## src/rtl/register_file_if.sv

```systemverilog
// rtl/register_file_if.sv - read/write bus bundle for the register file
//
// Purpose: groups the read ports, the write port and the write-blocking
// finish_flag of register_file into one bundle.
// Signals:
//   Read1, Read2  register indices for the two read ports
//   RD            write register index
//   WriteData     data to write
//   RegWrite      write enable, active high
//   finish_flag   high blocks all writes
//   Data1, Data2  read data for Read1 / Read2
// Modports: master drives indices/write side and samples read data;
//           slave is the register file itself.
interface register_file_if #(
  parameter int DATA_WIDTH = 32,
  parameter int ADDR_WIDTH = 5
);
  logic [ADDR_WIDTH-1:0] Read1;
  logic [ADDR_WIDTH-1:0] Read2;
  logic [ADDR_WIDTH-1:0] RD;
  logic [DATA_WIDTH-1:0] WriteData;
  logic                  RegWrite;
  logic                  finish_flag;
  logic [DATA_WIDTH-1:0] Data1;
  logic [DATA_WIDTH-1:0] Data2;

  modport master (
    output Read1, Read2, RD, WriteData, RegWrite, finish_flag,
    input  Data1, Data2
  );

  modport slave (
    input  Read1, Read2, RD, WriteData, RegWrite, finish_flag,
    output Data1, Data2
  );
endinterface

```

## src/rtl/register_file.sv

```systemverilog
// rtl/register_file.sv - 32 x 32 RISC-V general-purpose register file
//
// Purpose: two combinational read ports and one synchronous write port;
// x0 is hardwired to zero. finish_flag freezes the array contents.
// Optional feature macro: REGFILE_BYPASS_EN (write-through forwarding of a
// qualifying write onto a read port addressing the same register).
// Ports:
//   clock    system clock, state updates on the rising edge
//   reset_n  synchronous active-low reset, clears every register
//   bus      register_file_if.slave: Read1/Read2/RD/WriteData/RegWrite/
//            finish_flag in, Data1/Data2 out
module register_file #(
  parameter int DATA_WIDTH = 32,
  parameter int ADDR_WIDTH = 5
) (
  input  logic          clock,
  input  logic          reset_n,
  register_file_if.slave bus
);
  localparam int DEPTH = 2 ** ADDR_WIDTH;

  logic [DATA_WIDTH-1:0] regs [DEPTH];
  logic                  write_en;

  // Write to x0 is dropped here, so regs[0] stays zero after reset; the read
  // mux still forces zero so x0 never depends on the array contents.
  assign write_en = bus.RegWrite && !bus.finish_flag && (bus.RD != '0);

  always_ff @(posedge clock) begin
    if (!reset_n) begin
      for (int i = 0; i < DEPTH; i++) begin
        regs[i] <= '0;
      end
    end else if (write_en) begin
      regs[bus.RD] <= bus.WriteData;
    end
  end

`ifdef REGFILE_BYPASS_EN
  // Forwarding also requires reset_n high: a write that reset overrides must
  // not appear on the read ports.
  logic fwd_ok;
  assign fwd_ok = write_en && reset_n;

  always_comb begin
    bus.Data1 = (bus.Read1 == '0) ? '0 : regs[bus.Read1];
    bus.Data2 = (bus.Read2 == '0) ? '0 : regs[bus.Read2];
    if (fwd_ok && (bus.Read1 == bus.RD)) begin
      bus.Data1 = bus.WriteData;
    end
    if (fwd_ok && (bus.Read2 == bus.RD)) begin
      bus.Data2 = bus.WriteData;
    end
  end
`else
  always_comb begin
    bus.Data1 = (bus.Read1 == '0) ? '0 : regs[bus.Read1];
    bus.Data2 = (bus.Read2 == '0) ? '0 : regs[bus.Read2];
  end
`endif
endmodule

```

## src/flat_wrapper.sv

```systemverilog
// flat-port wrapper written by rule: the top's interface ports become plain ports
module register_file_flat 
#(
  parameter int DATA_WIDTH = 32,
  parameter int ADDR_WIDTH = 5
)
  (clock, reset_n, bus_Read1, bus_Read2, bus_RD, bus_WriteData, bus_RegWrite, bus_finish_flag, bus_Data1, bus_Data2);
  register_file_if #(.DATA_WIDTH(DATA_WIDTH), .ADDR_WIDTH(ADDR_WIDTH)) bus_i ();
  input  logic clock;
  input  logic reset_n;
  input wire logic [$bits(bus_i.Read1)-1:0] bus_Read1;
  input wire logic [$bits(bus_i.Read2)-1:0] bus_Read2;
  input wire logic [$bits(bus_i.RD)-1:0] bus_RD;
  input wire logic [$bits(bus_i.WriteData)-1:0] bus_WriteData;
  input wire logic [$bits(bus_i.RegWrite)-1:0] bus_RegWrite;
  input wire logic [$bits(bus_i.finish_flag)-1:0] bus_finish_flag;
  output wire logic [$bits(bus_i.Data1)-1:0] bus_Data1;
  output wire logic [$bits(bus_i.Data2)-1:0] bus_Data2;
  assign bus_i.Read1 = bus_Read1;
  assign bus_i.Read2 = bus_Read2;
  assign bus_i.RD = bus_RD;
  assign bus_i.WriteData = bus_WriteData;
  assign bus_i.RegWrite = bus_RegWrite;
  assign bus_i.finish_flag = bus_finish_flag;
  assign bus_Data1 = bus_i.Data1;
  assign bus_Data2 = bus_i.Data2;
  register_file #(.DATA_WIDTH(DATA_WIDTH), .ADDR_WIDTH(ADDR_WIDTH)) u_core (.clock(clock), .reset_n(reset_n), .bus(bus_i));
endmodule
```

## config.mk

```make
export PLATFORM = asap7
export DESIGN_NAME = register_file_flat
export DESIGN_NICKNAME = d
export VERILOG_FILES = /design/src/rtl/register_file_if.sv /design/src/rtl/register_file.sv /design/src/flat_wrapper.sv
export SDC_FILE = /design/constraint.sdc
export NUM_CORES = 2
export LEC_CHECK = 0
export BUFFER_PORTS_ARGS = -buffer_cell BUFx4_ASAP7_75t_R
export CAP_MARGIN = 20
export CORE_MARGIN = 1.5
export CORE_UTILIZATION = 60
export CORNER = BC
export DETAILED_ROUTE_END_ITERATION = 16
export PLACE_DENSITY_LB_ADDON = 0.08
export SYNTH_ARGS = -nofsm -noshare
export SYNTH_HDL_FRONTEND = slang
export SYNTH_SLANG_ARGS = --single-unit
export TNS_END_PERCENT = 1
```

## constraint.sdc

```tcl
# times in ps, capacitances in fF
create_clock -name clock -period 566 [get_ports clock]
set_clock_uncertainty 15 [all_clocks]
set_input_delay 0 -clock clock [delete_from_list [all_inputs] [get_ports clock]]
set_output_delay 0 -clock clock [all_outputs]
set_load 5 [all_outputs]
```

# Word level (Yosys, flattened, before mapping)
# Memory sizes are Yosys's and may differ from the RTL's.
# Cells that the tools add are included.
[classes] div_mod_pow=0 n_bitwise=0 mux=9 n_reduce_logical=7 magnitude_cmp=0 eq_ne=0 multipliers=0 n_addsub=0 shifts=0
[ops] op="$mux W32" count=3
[ops] op="$reduce_or A32 Y1" count=1
[ops] op="$logic_not A5 Y1" count=2
[ops] op="$mux W1" count=5
[ops] op="$mux W5" count=1
[ops] op="$reduce_bool A5 Y1" count=1
[ops] op="$logic_and A1 B1 Y1" count=2
[ops] op="$logic_not A1 Y1" count=1
[word_totals] ramBits=1024 latchBits=0 inputBits=51 regBits=0 mem_count=1 wordCells=17 rom_bits=0 output_inout_bits=64
[memory_table] memory="u_core.regs" depth=32 width=32 read_ports=2 rd_ports_with_merged_regs=0 wr=32 line_no="register_file.sv:22" text="logic [DATA_WIDTH-1:0] regs [DEPTH];"

# Longest topological paths before layout
[depth] depth_word=8 mapped_depth=9

# Least setup slack after synthesis
# OpenSTA, ideal clock, no wires.
[synth_path] path_kind="input -> output" startpoint="in bus_Read1[0]" endpoint="out bus_Data1[30]" arrival_time_ps=173.2 stages=8 n_path_buf=4 slack_ps=377.8 path_cell_list="BUFx2 > BUFx6f > BUFx3 > BUFx2 > OA211x2 > OR3x1 > AO33x2 > OR3x1"
[synth_between] elab_chain_cells=2 word_cells_on_any_way=3 cone_classes="mux (1); reduce/logical (1); memory (1)"
[synth_lines] element="from (decl)" line_no="flat_wrapper.sv:11" text="input wire logic [$bits(bus_i.Read1)-1:0] bus_Read1;"
[synth_lines] element="$mem_v2 Z32 W32 / $logic_not A5 Y1 (equally long branches)"
[synth_lines] element="$mux W32 (*)" line_no="register_file.sv:57" text="bus.Data1 = (bus.Read1 == '0) ? '0 : regs[bus.Read1];"
[synth_lines] element="to (decl)" line_no="flat_wrapper.sv:17" text="output wire logic [$bits(bus_i.Data1)-1:0] bus_Data1;"
# Every way passes the cells marked *; elsewhere a longest branch is shown, timed or not.

# Worst setup path after layout
[layout_path] startpoint="in bus_Read2[1]" endpoint="out bus_Data2[15]"
[layout_between] elab_chain_cells=2 word_cells_on_any_way=3 cone_classes="mux (1); reduce/logical (1); memory (1)"
[layout_lines] element="from (decl)" line_no="flat_wrapper.sv:12" text="input wire logic [$bits(bus_i.Read2)-1:0] bus_Read2;"
[layout_lines] element="$mem_v2 Z32 W32 / $logic_not A5 Y1 (equally long branches)"
[layout_lines] element="$mux W32 (*)" line_no="register_file.sv:58" text="bus.Data2 = (bus.Read2 == '0) ? '0 : regs[bus.Read2];"
[layout_lines] element="to (decl)" line_no="flat_wrapper.sv:18" text="output wire logic [$bits(bus_i.Data2)-1:0] bus_Data2;"
# Marked as above.

==> metrics.md <==
| Metric | Value |
|---|---|
| M4 Routed Length | 6.19 mm |
| Core Box Area | 1410 um2 |
| Rel. slew slack | -10.5% |
| Util after Layout | 61.5% |
| Fin crit share | 89.1% |
| CTS root buf | BUFx8 |
| Mapped cell area | 853 um2 |
| Fin Hold WS | 4.10 ps |
| Worst path slowest cell | OA211x2 |
| Routed wire length | 30.6 mm |
| Status | finished with violations |
| Remaining DRCs | 0 |
| Top flop regs | u_core.regs x992 |
| Clk sinks | 992 |
| CTS tree | built |
| Multi-input logic area | 475 um2 |
| Worst skew pair latency | 87 ps |
| CTS Buffer Depth | 3 |
| RSZ-0062 raised after global routing | no |
| Post-synthesis sequential area ratio | 33.9% |
| Reg area | 289 um2 |
| Cell mode on critical path | BUFx4 |
| DIE AREA | 1660 um2 |
| Largest register FFs | 992 |
| Gpl congestion | 0.601 |
| Final setup fails | 0 |
| Critical path fanouts, max | 70 |
| Final Hold Fails | 0 |
| WP buf/inv | 4 |
| Global-route wire length before repair | 41.4 mm |
| Crit start category | input pin |
| Fin cells | 7304 |
| Post-CTS Resized | 0 |
| M2 wire length | 8.95 mm |
| Initial DRC Count | 2667 |
| Post-Synthesis Cells | 7180 |
| Die Span X | 40.7 um |
| Area grow syn2layout | 1.99% |
| Yosys warning count | 1 |
| Delay-heaviest family, CP | buffers and inverters |
| Post-CTS setup buffer count | 0 |
| Mapped Nets | 7231 |
| Worst-Margin Slew | 354 ps |
| Power Total | 5.73 mW |
| HPWL Detailed | 16.5 mm |
| Antenna viol nets, final | 0 |
| Vias | 74500 |
| Grt M2 use | 46.1% |
| Violated checks | slew limit |
| M3 WL | 14.2 mm |
| Max_cap viols | 0 |
| VDD IR max | 4.63 mV |
| Top Usage Layer GRT | M2 |
| Via/cell ratio | 10.2 |
| Nets | 6964 |
| Worst Path Arrival | 489 ps |
| Share of cells above drive strength 1 | 23.6% |
| Fill cells | 7646 |
| CTS buffer count | 53 |
| Synth Area per Inst | 0.119 um2 |
| Port Buffers | 114 |
| Die height | 40.7 um |
| Yosys reg bits | 992 |
| Ports | 115 |
| Max-slew violations | 122 |
| H-tree depth reported by CTS | 2 |
| Reg with most FFs | u_core.regs |
| Max frequency | 1980 MHz |
| Number of global-route vias before repair | 59200 |
| Setup_tns | 0 ps |
| Clk slew on worst S/H paths | 16 ps |
| Total GRT Usage | 20.9% |
| Placed cells | 6943 |
| Worst path cell trace | BUFx4 > INVx3 > BUFx6f > OA211x2 > OA21x2 > OR4x1 > AO31x2 > BUFx4 |
| Leakage | 604 nW |
| Drt pass-1 iters | 5 |
| M4 Use GR | 9.99% |
| Critical path class | in2out |
| Initial Util | 60.3% |
| Total power divided by cell area | 6580 nW/um2 |
| Largest stage delay, worst path | 92 ps |
| Crit path time final | 504 ps |
| Hold WC Path Type | in2reg |
| Largest net degree at the start of global routing | 166 |
| Placement row count | 139 |
| Worst setup EP type | output port |
| M3 Usage GRT | 41.5% |
| Remaining Overflow, GRT | 0 |
| Synth cell types | 28 |
| N_diodes | 0 |
| Wirelength per Cell | 4.20 um |
| Critical Path RT | 551 ps |
-- worst min-delay path, stage by stage --
cell,delay [ps]
BUFx2,11
BUFx2,13
BUFx2,13
BUFx4,17
BUFx2,13
BUFx2,27
AO21x1,23
-- repair_timing --
item	in CTS	in global routing
hold buffers	261	0
endpoints found under the hold margin	992	0
setup endpoints to repair	0	0
-- final timing paths --
kind                                                          end  cells after the start                               from  slack (ps)
worst max register to register   u_core.regs[4][10]$_SDFFCE_PN0P_                      4   u_core.regs[4][10]$_SDFFCE_PN0P_         446
worst min-delay path             u_core.regs[30][3]$_SDFFCE_PN0P_                      7                   bus_WriteData[3]           4
worst max-delay path                                bus_Data2[15]                      8                       bus_Read2[1]          62
worst min register to register  u_core.regs[18][23]$_SDFFCE_PN0P_                      2  u_core.regs[18][23]$_SDFFCE_PN0P_          28
-- power breakdown --
part | total [mW] | internal [mW] | leakage [nW] | switching [mW]
registers | 2.66 | 2.65 | 164 | 0.00793
logic | 0.918 | 0.369 | 417 | 0.549
clock network | 2.15 | 1.13 | 22.9 | 1.02
total | 5.73 | 4.15 | 604 | 1.57
-- cells by family after synthesis --
logic type	after synthesis	share of synthesized area [%]
AO/OA/AOI/OAI	2286	30.4
flip-flops	992	33.9
AND/OR/NAND/NOR	2447	25.2
buffers and inverters	1455	10.5
-- metrics by stage --
step	cell area [um2]	setup slack [ps]
after global placement	826	152
after CTS	870	150
after detailed placement	827	151
final	870	61.8
after floorplan	853	378
after global routing	870	96.2
-- area by class of cell --
type / count / area share [%]
clock inverters: 10 / 0.127
repair buffers: 487 / 5.04
multi-input cells: 4733 / 54.6
clock buffers: 88 / 2.60
inverters: 646 / 3.28
flip-flops and latches: 992 / 33.2
well taps: 348 / 1.17
-- synthesized netlist by cell type (all sizes together) --
| cell | instances | area [um2] |
|---|---|---|
| DFFHQN | 992 | 289 |
| NAND2 | 883 | 77.2 |
| OA211 | 853 | 99.5 |
| BUF | 809 | 61.1 |
| AND3 | 683 | 59.7 |
| OR3 | 682 | 59.7 |
| AO21 | 661 | 57.8 |
| INV | 646 | 28.3 |
| OAI21 | 484 | 56.5 |
| OA21 | 85 | 8.68 |
| NOR2 | 80 | 7.00 |
| OR4 | 75 | 7.71 |
| AOI211 | 64 | 11.2 |
| AOI221 | 38 | 7.76 |
| AO221 | 35 | 5.10 |
| AND2 | 32 | 2.80 |
| AO31 | 32 | 7.46 |
| AO33 | 29 | 4.23 |
| AND4 | 10 | 1.02 |
| OA31 | 4 | 0.875 |
| AND5 | 1 | 0.117 |
| AO32 | 1 | 0.117 |
| OR2 | 1 | 0.0875 |
-- metal layers --
layer  vias to the layer above  part of all wire (%)
M7                           -                 0.059
M6                           8                  0.16
M5                          54                   3.9
M4                         893                    20
M3                        8566                    46
M2                       40400                    29
M1                       24600                     -
-- cells in the final DEF, fill, tap and decap left out, types with 35 or more instances in the layout --
| cell type | instances |
|---|---|
| AND3x1 | 683 |
| BUFx3 | 76 |
| AO221x1 | 35 |
| DFFHQNx1 | 992 |
| BUFx4 | 110 |
| NAND2x1 | 883 |
| BUFx2 | 271 |
| AOI211x1 | 64 |
| OAI21x1 | 484 |
| BUFx16f | 52 |
| AO21x1 | 661 |
| NOR2x1 | 80 |
| AOI221x1 | 38 |
| OR4x1 | 71 |
| INVx1 | 639 |
| OR3x1 | 672 |
| OA211x2 | 853 |
| OA21x2 | 85 |
Power figures use the tool's default switching activity.
